--- config.mk ---
export PLATFORM = ihp-sg13g2
export DESIGN_NAME = glyph_serializer_flat
export DESIGN_NICKNAME = d
export VERILOG_FILES = /design/src/rtl/glyph_pkg.sv /design/src/rtl/glyph_serializer_if.sv /design/src/rtl/glyph_pos_counter.sv /design/src/rtl/glyph_serializer.sv /design/src/flat_wrapper.sv
export SDC_FILE = /design/constraint.sdc
export NUM_CORES = 1
export LEC_CHECK = 0
export ABC_AREA = 0
export BUFFER_PORTS_ARGS = -buffer_cell sg13g2_buf_1
export CAP_MARGIN = 20
export CORE_ASPECT_RATIO = 1.75
export CORE_UTILIZATION = 40
export DETAILED_ROUTE_END_ITERATION = 12
export SYNTH_ARGS = -nofsm -noshare
export SYNTH_HDL_FRONTEND = slang
export SYNTH_SLANG_ARGS = --single-unit
--- constraint.sdc ---
create_clock -name clk -period 3 [get_ports clk]
set_input_delay 0.3 -clock clk [delete_from_list [all_inputs] [get_ports clk]]
set_output_delay 0.3 -clock clk [all_outputs]
set_load 0.03 [all_outputs]
--- src/rtl/glyph_pkg.sv ---
// Shared definitions for the glyph serializer.
//   GLYPH_COLS/ROWS/BITS : 5x7 font cell geometry, 35-bit row-major bitmap
//   state_e              : serializer control states
//   pix_index()          : linear bitmap offset of (row, col) counted from bit 34
package glyph_pkg;

  localparam int GLYPH_COLS = 5;
  localparam int GLYPH_ROWS = 7;
  localparam int GLYPH_BITS = GLYPH_COLS * GLYPH_ROWS;

  typedef enum logic [1:0] {
    IDLE  = 2'd0,
    FETCH = 2'd1,
    EMIT  = 2'd2
  } state_e;

  // Offset of pixel (row, col) from the MSB of the bitmap: row*5 + col.
  // Only meaningful for col < GLYPH_COLS; callers mask spacing columns.
  function automatic logic [5:0] pix_index(input logic [2:0] row, input logic [2:0] col);
    return 6'(row) * 6'(GLYPH_COLS) + 6'(col);
  endfunction

endpackage

--- src/rtl/glyph_serializer_if.sv ---
// Character-in / pixel-out handshake bundle of the glyph serializer.
//   char_code/char_valid/char_ready : one character per valid&ready
//   pix_on/pix_valid/pix_ready      : one pixel per valid&ready
//   col_last/glyph_last             : framing flags qualified by pix_valid
// master: the side feeding characters and consuming pixels.
// slave : the serializer itself.
interface glyph_serializer_if #(
  parameter int ADDR_WIDTH = 7
);
  logic [ADDR_WIDTH-1:0] char_code;
  logic                  char_valid;
  logic                  char_ready;
  logic                  pix_on;
  logic                  pix_valid;
  logic                  pix_ready;
  logic                  col_last;
  logic                  glyph_last;

  modport master (
    output char_code, char_valid, pix_ready,
    input  char_ready, pix_on, pix_valid, col_last, glyph_last
  );

  modport slave (
    input  char_code, char_valid, pix_ready,
    output char_ready, pix_on, pix_valid, col_last, glyph_last
  );
endinterface

--- src/rtl/glyph_pos_counter.sv ---
// Column-major position counter for one glyph plus its spacing columns.
//   clk, rst_n : clock, synchronous active-low reset
//   advance    : step to the next pixel (row first, then column)
//   clear      : force position back to col 0 / row 0
//   col, row   : current pixel position
//   col_last   : current pixel is the bottom row of its column
//   glyph_last : current pixel is the final one, spacing columns included
module glyph_pos_counter
  import glyph_pkg::*;
#(
  parameter int SPACING = 1
) (
  input  logic       clk,
  input  logic       rst_n,
  input  logic       advance,
  input  logic       clear,
  output logic [2:0] col,
  output logic [2:0] row,
  output logic       col_last,
  output logic       glyph_last
);

  localparam logic [2:0] LAST_COL = 3'(GLYPH_COLS - 1 + SPACING);
  localparam logic [2:0] LAST_ROW = 3'(GLYPH_ROWS - 1);

  always_ff @(posedge clk) begin
    if (!rst_n || clear) begin
      col <= '0;
      row <= '0;
    end else if (advance) begin
      if (row == LAST_ROW) begin
        row <= '0;
        // Wrapping at the end keeps the counter at 0/0 for a back-to-back glyph.
        col <= (col == LAST_COL) ? '0 : col + 3'd1;
      end else begin
        row <= row + 3'd1;
      end
    end
  end

  assign col_last   = (row == LAST_ROW);
  assign glyph_last = col_last && (col == LAST_COL);

endmodule

--- src/rtl/glyph_serializer.sv ---
// Renders one character code at a time into a column-major pixel stream for
// an LED column driver, reading the bitmap from an external combinational ROM.
//   clk, rst_n : clock, synchronous active-low reset
//   bus        : char handshake in, pixel handshake out (slave side)
//   rom_addr   : registered character code, straight to the font ROM
//   rom_data   : 35-bit glyph, bit 34 = row0/col0, bit 34-(row*5+col)
// Flow: IDLE accepts a code, FETCH latches the ROM word for one cycle, EMIT
// streams 7*(5+SPACING) pixels. The last pixel's acceptance can take the next
// code directly, so back-to-back glyphs cost a single FETCH bubble.
module glyph_serializer
  import glyph_pkg::*;
#(
  parameter int SPACING    = 1,
  parameter int ADDR_WIDTH = 7
) (
  input  logic                  clk,
  input  logic                  rst_n,
  glyph_serializer_if.slave     bus,
  output logic [ADDR_WIDTH-1:0] rom_addr,
  input  logic [GLYPH_BITS-1:0] rom_data
);

  state_e                state_q, state_d;
  logic [ADDR_WIDTH-1:0] code_q;
  logic [GLYPH_BITS-1:0] glyph_q;
  logic                  load_code;
  logic                  load_glyph;
  logic                  advance;
  logic                  ready;
  logic                  emit;
  logic [2:0]            col, row;
  logic                  pos_col_last, pos_glyph_last;
  logic [GLYPH_BITS-1:0] glyph_sh;
  logic                  lit;

  always_ff @(posedge clk) begin
    if (!rst_n) begin
      state_q <= IDLE;
      code_q  <= '0;
      glyph_q <= '0;
    end else begin
      state_q <= state_d;
      if (load_code)  code_q  <= bus.char_code;
      if (load_glyph) glyph_q <= rom_data;
    end
  end

  always_comb begin
    state_d    = state_q;
    ready      = 1'b0;
    load_code  = 1'b0;
    load_glyph = 1'b0;
    advance    = 1'b0;
    case (state_q)
      IDLE: begin
        ready = 1'b1;
        if (bus.char_valid) begin
          load_code = 1'b1;
          state_d   = FETCH;
        end
      end
      FETCH: begin
        load_glyph = 1'b1;
        state_d    = EMIT;
      end
      EMIT: begin
        advance = bus.pix_ready;
        // Final pixel leaving: open the char port in the same cycle.
        if (bus.pix_ready && pos_glyph_last) begin
          ready = 1'b1;
          if (bus.char_valid) begin
            load_code = 1'b1;
            state_d   = FETCH;
          end else begin
            state_d = IDLE;
          end
        end
      end
      default: state_d = IDLE;
    endcase
  end

  assign emit = (state_q == EMIT);

  // Position is held at 0/0 outside EMIT so every glyph starts at the top-left.
  glyph_pos_counter #(.SPACING(SPACING)) u_pos (
    .clk        (clk),
    .rst_n      (rst_n),
    .advance    (advance),
    .clear      (!emit),
    .col        (col),
    .row        (row),
    .col_last   (pos_col_last),
    .glyph_last (pos_glyph_last)
  );

  // Shift the wanted bit up to the MSB; avoids an out-of-range bit select
  // when the position sits in a spacing column.
  assign glyph_sh = glyph_q << pix_index(row, col);
  assign lit      = (col < 3'(GLYPH_COLS)) && glyph_sh[GLYPH_BITS-1];

  // Outputs are forced low while reset is held, before the state has settled.
  assign bus.char_ready = rst_n && ready;
  assign bus.pix_valid  = rst_n && emit;
  assign bus.pix_on     = rst_n && emit && lit;
  assign bus.col_last   = rst_n && emit && pos_col_last;
  assign bus.glyph_last = rst_n && emit && pos_glyph_last;

  assign rom_addr = code_q;

endmodule
--- src/flat_wrapper.sv ---
// flat-port wrapper written by rule: the top's interface ports become plain ports
module glyph_serializer_flat import glyph_pkg::*;
#(
  parameter int SPACING    = 1,
  parameter int ADDR_WIDTH = 7
)
  (clk, rst_n, rom_addr, rom_data, bus_char_code, bus_char_valid, bus_pix_ready, bus_char_ready, bus_pix_on, bus_pix_valid, bus_col_last, bus_glyph_last);
  glyph_serializer_if #(.ADDR_WIDTH(ADDR_WIDTH)) bus_i ();
  input  logic clk;
  input  logic rst_n;
  output logic [ADDR_WIDTH-1:0] rom_addr;
  input  logic [GLYPH_BITS-1:0] rom_data;
  input wire logic [$bits(bus_i.char_code)-1:0] bus_char_code;
  input wire logic [$bits(bus_i.char_valid)-1:0] bus_char_valid;
  input wire logic [$bits(bus_i.pix_ready)-1:0] bus_pix_ready;
  output wire logic [$bits(bus_i.char_ready)-1:0] bus_char_ready;
  output wire logic [$bits(bus_i.pix_on)-1:0] bus_pix_on;
  output wire logic [$bits(bus_i.pix_valid)-1:0] bus_pix_valid;
  output wire logic [$bits(bus_i.col_last)-1:0] bus_col_last;
  output wire logic [$bits(bus_i.glyph_last)-1:0] bus_glyph_last;
  assign bus_i.char_code = bus_char_code;
  assign bus_i.char_valid = bus_char_valid;
  assign bus_i.pix_ready = bus_pix_ready;
  assign bus_char_ready = bus_i.char_ready;
  assign bus_pix_on = bus_i.pix_on;
  assign bus_pix_valid = bus_i.pix_valid;
  assign bus_col_last = bus_i.col_last;
  assign bus_glyph_last = bus_i.glyph_last;
  glyph_serializer #(.SPACING(SPACING), .ADDR_WIDTH(ADDR_WIDTH)) u_core (.clk(clk), .rst_n(rst_n), .bus(bus_i), .rom_addr(rom_addr), .rom_data(rom_data));
endmodule
==> flow_metrics.env, run 1 <==
export IMPL_status="finished, final reports clean"
export IMPL_netlist_area_mm2=0.005278
export IMPL_remaining_drc_errors=0
export IMPL_busiest_layer="Metal2"
export IMPL_cp_slowest_cell="xnor2_1"
export IMPL_final_common_cell="buf_1"
export IMPL_hold_violations=0
export IMPL_dr_total_vias=2316
export IMPL_synth_ff_type="dfrbpq_1"
export IMPL_cts_resized=0
export IMPL_post_cts_setup_buffers=0
export IMPL_crit_type="flop to output port"
export IMPL_ff2ff_setup_slack_ps=1210
export IMPL_maxCapViolCount=0
export IMPL_finalCritPeriodShare_pct=78.50
export IMPL_post_synth_main_area_contributors="dfrbpq_1, mux2_1, and2_1"
export IMPL_endpoint_kind="output port"
export IMPL_synth_cell_types=31
export IMPL_clock_fmax_mhz=424.6
export IMPL_power_density_mw_per_mm2=234.1
export IMPL_fp_dieW_um=121.8
export IMPL_antenna_found_initial=0
export IMPL_initial_core_util_pct=41.44
export IMPL_drv_fanout=0
export IMPL_rows=39
export IMPL_holdPathEnd="u_core.state_q[0]"
export IMPL_post_synth_top_area_cell="dfrbpq_1"
export IMPL_required_ps=2700
export IMPL_grt_total_usage_pct=6.313
export IMPL_cp_cell_sequence="buf_1 > buf_1 > nand2_1 > xnor2_1 > mux2_1 > nor2b_1 > nor2_1 > or4_1 > o21ai_1 > buf_1"
export IMPL_place_area_mm2=0.006062
export IMPL_cts_made_buffers=9
export IMPL_htree_levels=3
export IMPL_path_max_fanout=8
export IMPL_gp_congestion=0.4829
export IMPL_ys_ff_latch=50
export IMPL_synth_cells=293
export IMPL_ant_nets=0
export IMPL_min_delay_path_class="input port to flop"
export IMPL_min_delay_start="bus_char_valid"
export IMPL_clockBufferDepth=2
export IMPL_critPathMaxStageDelay_ps=300
export IMPL_cts_root_buffer="buf_8"
export IMPL_worstReg2RegEnd="u_core.rom_addr[2]"
export IMPL_metal4_length_um=301
export IMPL_drv_slew=0
export IMPL_power_mw=1.476
export IMPL_reg2reg_from="u_core.u_pos.row[0]"
export IMPL_io_pins=58
export IMPL_clkTransAtPathRegs_ps=30
export IMPL_global_route_usage_metal3_pct=8.193
export IMPL_gr_total_overflow=0
export IMPL_fin_util_pct=49.52
export IMPL_dp_hpwl_mm=7.952
export IMPL_final_cell_mix="buf_1, dfrbpq_1, tiehi, mux2_1, and2_1"
export IMPL_grt_pass1_vias=2444
export IMPL_grt_setup_unrepaired="no"
export IMPL_grt_use_metal4_pct=0
export IMPL_final_nets=461
export IMPL_finalClockSkew_ps=5.303
export IMPL_final_layout_size_suffix_gt1_share_pct=2.864
export IMPL_finalSetupTns_ps=0
export IMPL_p_leak_nw=424.4
export IMPL_viasPerCell=5.527
export IMPL_cts_hold_fix_buffers=0
export IMPL_final_area_mm2=0.006307
export IMPL_cts_tree="done"
export IMPL_setup_viol=0
export IMPL_arrival_ps=2050
export IMPL_drtIter0Drc=107
export IMPL_relSlewSlack_pct=85.73
export IMPL_core_area_mm2=0.01274
export IMPL_min_period_ps=2355
export IMPL_worst_pin_slew_ps=357.8
export IMPL_synth_avg_cell_area_um2=18.01
export IMPL_route_metal3_wl_mm=3.506
export IMPL_syn2layout_area_growth_pct=19.49
export IMPL_seq_area_frac_synth_pct=46.41
export IMPL_routed_wl_mm=9.805
export IMPL_ir_drop_v=0.001847
export IMPL_die_y_um=187.0
export IMPL_worst_setup_path_start_kind="flop"
export IMPL_routedLengthmetal2_mm=5.996
export IMPL_path_common_cell="buf_1"
export IMPL_io_buffers=57
export IMPL_tap_cells=0
export IMPL_gr_usage_metal2_pct=18.10
export IMPL_drt_pass1_iter_count=4
export IMPL_holdPathStages=2
export IMPL_grt_start_max_net_pins=9
export IMPL_yosys_warnings=1
export IMPL_cts_sinks=50
export IMPL_diodes=0
export IMPL_grt_pass1_wl_mm=15.56
export IMPL_r2r_worst_path_cells=9
export IMPL_yosysTopAreaCellShare_pct=46.41
export IMPL_die_area_mm2=0.02278
export IMPL_clkLatencyLatePin_ps=180
export IMPL_wl_per_cell_um=23.40
per-stage QoR:
step | setup slack (ps) | hold slack (ps) | instances
finish | 645.0 | 290.6 | 419
global route | 444.4 | 283.6 | 419
CTS | 627.5 | 279.3 | 419
detailed placement | 855.0 | 355.6 | 404
global placement | 905.3 | 341.3 | 404
floorplan | 1225 | 326.6 | 342
layout make-up:
cell class	count	area, um2
clock buffer	9	212.3
timing repair buffer	82	596.9
fill	766	6430
clock inverter	6	32.66
sequential	50	2449
tie	50	362.9
inverter	6	34.47
multi-input combinational	216	2618
worst max-delay path by stage:
stage	startpoint	slack, ps	endpoint	cells past startpoint
6_report	u_core.u_pos.col[0]	650	bus_pix_on	10
5_1_grt	u_core.u_pos.col[0]	440	bus_pix_on	10
4_1_cts	u_core.u_pos.col[0]	630	bus_pix_on	10
3_5_place_dp	u_core.u_pos.col[0]	850	bus_pix_on	10
3_3_place_gp	u_core.u_pos.col[0]	910	bus_pix_on	10
2_1_floorplan	u_core.u_pos.row[1]	1220	bus_pix_on	8
synth_stat cells (6+ instances only):
cell,count
a22oi_1,6
nand3_1,7
nor2_1,17
a21oi_1,11
o21ai_1,13
mux4_1,6
and2_1,44
dfrbpq_1,50
mux2_1,47
buf_1,15
nor2b_1,12
nand2_1,10
nor3_1,9
flip-flops by register name, indices dropped and copies added, names as in the netlist:
register / cells
u_core.u_pos.col: 3
u_core.u_pos.row: 3
u_core.glyph_q: 35
u_core.rom_addr: 7
u_core.state_q: 2
metal layers:
layer / part of all wire (%) / up-vias
Metal4: 3.1 / 0
Metal3: 36 / 57
Metal1: - / 1265
Metal2: 61 / 994
Metal5: 0 / -
logic make-up (layout without fill, tap and decap cells):
family,Yosys count,after routing,share of synthesized area (%)
AO/OA/AOI/OAI,34,34,6.390
XOR/XNOR,6,6,1.650
buffers and inverters,26,103,3.850
flip-flops,50,50,46.41
multiplexers,53,53,20.49
other,1,50,0.1375
AND/OR/NAND/NOR,123,123,21.07
where the power goes:
| group | internal (mW) | switching, mW | total [mW] |
|---|---|---|---|
| logic | 0.0694 | 0.0569 | 0.126 |
| clock network | 0.227 | 0.170 | 0.397 |
| registers | 0.941 | 0.0119 | 0.953 |
| total | 1.24 | 0.239 | 1.48 |
critical path, delay by kind of cell, from the launching register on:
| family | cells | cell delay (ps) |
|---|---|---|
| compound gates | 1 | 90 |
| xor+xnor | 1 | 300 |
| buf+inv | 3 | 550 |
| flops | 1 | 240 |
| mux | 1 | 180 |
| simple gates | 4 | 490 |
Note: power is estimated with default switching activity, not from simulation.
==> run 2: changes to the inputs <==
Clock period 3 ns to 2.1 ns, I/O delays scaled along.
==> flow_metrics.env, run 2 (synthesis gave the netlist of run 1 again) <==
export IMPL_status="finished, final reports clean"
export IMPL_crit_end="bus_pix_on"
export IMPL_syn2layout_area_growth_pct=21.00
export IMPL_p_leak_nw=418.7
export IMPL_largest_reg_flops=35
export IMPL_drt_pass1_iter_count=4
export IMPL_power_density_mw_per_mm2=330.3
export IMPL_largest_register="u_core.glyph_q"
export IMPL_clock_power_share_pct=26.7
export IMPL_cts_hold_fix_buffers=0
export IMPL_min_period_ps=1955
export IMPL_finalClockSkew_ps=2.370
export IMPL_final_nets=470
export IMPL_clock_fmax_mhz=511.6
export IMPL_diodes=0
export IMPL_arrival_ps=1740
export IMPL_io_pins=58
export IMPL_min_delay_path_class="input port to flop"
export IMPL_grt_pass1_vias=2428
export IMPL_endpoint_kind="output port"
export IMPL_drtIter0Drc=108
export IMPL_final_cell_mix="buf_1, dfrbpq_1, tiehi, mux2_1, and2_1"
export IMPL_core_area_mm2=0.01274
export IMPL_route_metal3_wl_mm=3.509
export IMPL_r2r_worst_path_cells=8
export IMPL_fillCellCount=773
export IMPL_gr_total_overflow=0
export IMPL_clkLatencyLatePin_ps=180
export IMPL_cts_made_buffers=9
export IMPL_maxCapViolCount=0
export IMPL_clockBufferDepth=2
export IMPL_finalCritPeriodShare_pct=93.07
export IMPL_required_ps=1890
export IMPL_path_max_fanout=8
export IMPL_ir_drop_v=0.003318
export IMPL_crit_path_start="u_core.u_pos.col[1]"
export IMPL_worst_pin_slew_ps=440.0
export IMPL_routedLengthmetal2_mm=5.997
export IMPL_wl_per_cell_um=23.41
export IMPL_metal4_length_um=511
export IMPL_antenna_found_initial=0
export IMPL_htree_levels=3
export IMPL_combPwrFrac_pct=8.7
export IMPL_worstReg2RegEnd="u_core.rom_addr[4]"
export IMPL_setup_viol=0
export IMPL_routed_wl_mm=10.02
export IMPL_reg2reg_from="u_core.u_pos.col[0]"
export IMPL_critPathMaxStageDelay_ps=260
export IMPL_p_switching_uw=338.5
export IMPL_die_area_mm2=0.02278
export IMPL_rows=39
export IMPL_clkTransAtPathRegs_ps=30
export IMPL_internal_power_mw=1.771
export IMPL_switching_share_pct=16.05
export IMPL_fin_util_pct=50.14
export IMPL_ant_nets=0
export IMPL_worst_setup_path_start_kind="flop"
export IMPL_cts_sinks=50
export IMPL_drv_fanout=0
export IMPL_finalSetupTns_ps=0
export IMPL_grt_total_usage_pct=6.390
export IMPL_initial_core_util_pct=41.44
export IMPL_relSlewSlack_pct=82.45
export IMPL_ff2ff_setup_slack_ps=450
export IMPL_hold_violations=0
export IMPL_grt_pass1_wl_mm=15.77
export IMPL_crit_type="flop to output port"
export IMPL_final_layout_size_suffix_gt1_share_pct=3.271
export IMPL_die_y_um=187.0
export IMPL_grt_setup_unrepaired="no"
export IMPL_grt_start_max_net_pins=9
export IMPL_cts_root_buffer="buf_8"
export IMPL_remaining_drc_errors=0
export IMPL_viasPerCell=5.556
export IMPL_cp_cell_sequence="xnor2_1 > buf_2 > mux2_1 > nor2_1 > nor4_1 > a221oi_1 > or4_1 > o21ai_1 > buf_1"
export IMPL_pwr_share_seq_pct=64.5
export IMPL_cts_tree="done"
export IMPL_io_buffers=57
export IMPL_fp_dieW_um=121.8
export IMPL_dr_total_vias=2378
export IMPL_cp_slowest_cell="dfrbpq_1"
export IMPL_dp_hpwl_mm=8.337
export IMPL_gp_congestion=0.4862
export IMPL_final_common_cell="buf_1"
export IMPL_tap_cells=0
export IMPL_drv_slew=0
==> run 2: cell count changes in the layout (fill, tap and decap cells not counted), sizes merged <==
cell  before  now
buf       91  100
==> run 2: area by class of cell <==
| class | count | area (um2) | area share, % |
|---|---|---|---|
| Sequential cell | 50 | 2449 | 38.35 |
| Clock buffer | 9 | 212.3 | 3.324 |
| Inverter | 6 | 34.47 | 0.5398 |
| Timing Repair Buffer | 91 | 676.8 | 10.60 |
| Multi-Input combinational cell | 216 | 2618 | 40.99 |
| Clock inverter | 6 | 32.66 | 0.5114 |
| Tie cell | 50 | 362.9 | 5.682 |
==> run 2: worst max-delay path: cells and delay by family, from the launching register on <==
| kind | cells | cell delay, ps |
|---|---|---|
| mux | 1 | 150 |
| xor+xnor | 1 | 180 |
| buf+inv | 2 | 330 |
| simple gates | 3 | 430 |
| compound gates | 2 | 210 |
| flops | 1 | 260 |
==> run 2: per-layer routing <==
metal	vias up	part of all wire, %	global-route usage (%)
Metal5	-	0	0
Metal4	0	5.1	0
Metal3	53	35	8.096
Metal2	1040	60	18.56
Metal1	1285	-	-
==> run 2: how the worst min path moves through the flow <==
stage,startpoint,to,slack (ps),cells after the start
after floorplan,bus_char_valid,u_core.state_q[0],300,1
after global placement,u_core.state_q[0],u_core.state_q[1],350,3
after detailed placement,u_core.state_q[0],u_core.state_q[1],350,3
after CTS,bus_char_valid,u_core.state_q[0],190,2
after global routing,bus_char_valid,u_core.state_q[0],180,2
final,bus_char_valid,u_core.state_q[0],200,2
==> run 2: what timing repair did <==
| action | in CTS | in global routing |
|---|---|---|
| setup endpoints to repair | 0 | 1 |
| setup buffers | 0 | 2 |
| gates resized for setup | 0 | 1 |
==> run 2: metrics by stage <==
stage | std cells | setup slack, ps | hold slack (ps) | total power, mW | area [um2]
global placement | 410 | 347.9 | 346.4 | 1.556 | 6118
finish | 428 | 145.5 | 201.4 | 2.110 | 6387
detailed placement | 411 | 289.4 | 348.8 | 1.559 | 6125
floorplan | 342 | 414.7 | 300.5 | 1.502 | 5634
CTS | 426 | 83.98 | 189.3 | 2.128 | 6370
global route | 428 | 12.41 | 184.8 | 2.178 | 6387
==> run 2: power by group through the flow <==
stage               Clock (mW)  Combinational [mW]  Sequential (mW)
global route             0.609               0.204             1.37
CTS                      0.580               0.186             1.36
floorplan                    0               0.127             1.38
detailed placement           0               0.185             1.37
finish                   0.564               0.185             1.36
global placement             0               0.182             1.37
==> run 3: changes to the inputs <==
Settings changed: SETUP_SLACK_MARGIN set to 0.3, SYNTH_HIERARCHICAL set to 1.
Clock period 2.1 ns to 2.4 ns, I/O delays scaled along.
==> flow_metrics.env, run 3 <==
export IMPL_grt_setup_unrepaired="no"
export IMPL_min_delay_path_class="input port to flop"
export IMPL_r2r_worst_path_cells=9
export IMPL_viasPerCell=5.591
export IMPL_fin_hold_ws_ps=232.8
export IMPL_htree_levels=3
export IMPL_post_synth_main_area_contributors="dfrbpq_1, nand2_1, a21oi_1"
export IMPL_ff2ff_setup_slack_ps=710
export IMPL_finalCritPeriodShare_pct=81.82
export IMPL_netlist_area_mm2=0.005501
export IMPL_largest_reg_flops=35
export IMPL_clkLatencyLatePin_ps=170
export IMPL_finalClockSkew_ps=2.598
export IMPL_grt_use_metal4_pct=0.02002
export IMPL_clockBufferDepth=2
export IMPL_io_buffers=57
export IMPL_relSlewSlack_pct=82.63
export IMPL_drv_fanout=0
export IMPL_drv_slew=0
export IMPL_largest_register="u_core/glyph_q"
export IMPL_cts_hold_fix_buffers=0
export IMPL_remaining_drc_errors=0
export IMPL_required_ps=2160
export IMPL_grt_total_usage_pct=6.496
export IMPL_grt_pass1_wl_mm=17.26
export IMPL_drtIter0Drc=209
export IMPL_synth_ff_type="dfrbpq_1"
export IMPL_p_leak_nw=438.1
export IMPL_drt_pass1_iter_count=4
export IMPL_cts_sinks=50
export IMPL_hold_violations=0
export IMPL_reg2reg_from="u_core/u_pos/row[1]"
export IMPL_status="finished, final reports clean"
export IMPL_die_y_um=190.1
export IMPL_grt_start_max_net_pins=9
export IMPL_fin_cells=494
export IMPL_power_density_mw_per_mm2=279.2
export IMPL_clkTransAtPathRegs_ps=30
export IMPL_core_area_mm2=0.01335
export IMPL_cts_root_buffer="buf_8"
export IMPL_global_route_usage_metal3_pct=8.379
export IMPL_tap_cells=0
export IMPL_crit_type="flop to output port"
export IMPL_holdPathStages=3
export IMPL_final_nets=536
export IMPL_synth_avg_cell_area_um2=15.15
export IMPL_worst_setup_path_start_kind="flop"
export IMPL_io_pins=58
export IMPL_ir_drop_v=0.005576
export IMPL_fp_dieW_um=123.7
export IMPL_cts_tree="done"
export IMPL_maxCapViolCount=0
export IMPL_dr_total_vias=2762
export IMPL_seq_area_frac_synth_pct=44.53
export IMPL_path_max_fanout=8
export IMPL_cts_made_buffers=9
export IMPL_grt_pass1_vias=2794
export IMPL_finalSetupTns_ps=0
export IMPL_endpoint_kind="output port"
export IMPL_placed_cells=478
export IMPL_power_mw=1.820
export IMPL_final_cell_mix="buf_1, nand2_1, dfrbpq_1, tiehi, a21oi_1"
export IMPL_busiest_layer="Metal2"
export IMPL_ys_ff_latch=50
export IMPL_min_delay_start="rom_data[1]"
export IMPL_yosysTopAreaCellShare_pct=44.53
export IMPL_yosys_warnings=5
export IMPL_initial_core_util_pct=41.20
export IMPL_setup_viol=0
export IMPL_ys_top_cells_by_count="nand2_1, dfrbpq_1, a21oi_1"
export IMPL_gp_congestion=0.5157
export IMPL_die_area_mm2=0.02351
export IMPL_yosysMostFrequentCell="nand2_1"
export IMPL_clock_fmax_mhz=509.2
export IMPL_gr_usage_metal2_pct=19.02
export IMPL_post_synth_top_area_cell="dfrbpq_1"
export IMPL_dp_hpwl_mm=8.781
export IMPL_routed_wl_mm=10.74
export IMPL_antenna_found_initial=0
export IMPL_diodes=0
export IMPL_rows=40
export IMPL_worst_pin_slew_ps=435.6
export IMPL_synth_cells=363
export IMPL_syn2layout_area_growth_pct=18.47
export IMPL_gr_total_overflow=0
export IMPL_final_common_cell="buf_1"
export IMPL_final_layout_size_suffix_gt1_share_pct=3.644
export IMPL_min_period_ps=1964
export IMPL_crit_path_start="u_core/u_pos/row[0]"
export IMPL_ant_nets=0
export IMPL_wl_per_cell_um=21.74
export IMPL_synth_cell_types=35
export IMPL_arrival_ps=1720
==> run 3: changes by cell type after synthesis, moves of 4 or more <==
cell      previous run  this run
nand3_1              7         3
and2_1              44        16
inv_1                5         9
mux2_1              47        14
nor2b_1             12         5
nand4_1              5         1
mux4_1               6         2
nand2_1             10        66
a21oi_1             11        48
a22oi_1              6        18
nand2b_1             5        40
==> run 3: logic make-up (layout without fill, tap and decap cells) <==
logic type,after synthesis,after routing,synth area share [%]
compound gates,84,84,15.10
simple gates,171,171,26.65
other cells,2,50,0.2639
flops,50,50,44.53
mux,18,18,6.729
xor+xnor,5,5,1.319
buf+inv,33,116,5.410
==> run 3: metrics by stage <==
step                setup WS (ps)  cell area, um2  util, %
global placement            606.0            6261    46.89
floorplan                   807.9            5850        -
finish                      436.2            6517    48.80
detailed placement          572.4            6261    46.89
CTS                         378.8            6506    48.72
global route                300.3            6517    48.80
==> run 3: path summary, 6_finish.rpt <==
kind                        end
min reg2reg   u_core/glyph_q[7]
max reg2reg  u_core/rom_addr[6]
min           u_core/glyph_q[1]
max                  bus_pix_on
==> run 3: cell type report <==
cell class	instances	area [um2]
flip-flops and latches	50	2449
clock buffers	9	212.3
tie cells	50	362.9
multi-input cells	278	2740
inverters	9	48.99
repair buffers	92	671.3
fillers	857	6837
clock inverters	6	32.66
==> run 3: report_power, final <==
part,internal (mW),switching [mW]
logic,0.0649,0.0738
clock network,0.283,0.206
registers,1.18,0.0152
==> run 3: worst max-delay path: stages, from the launching register on <==
cell and delay (ps):
dfrbpq_1 230, buf_1 130, buf_1 160, inv_1 120, or3_1 170, a22oi_1 90
buf_2 120, mux4_1 150, a221oi_1 180, nor4_2 60, buf_1 140
==> run 3: timing repair <==
action	in CTS	in global routing
setup buffers	0	1
endpoints found under the setup margin	0	1
resized for setup	0	1
hold endpoints to repair	0	0
==> run 3: routing by layer <==
metal,vias up,wire length [um]
Metal1,1487,-
Metal2,1216,6315
Metal3,59,4021
Metal4,0,403
Metal5,-,0
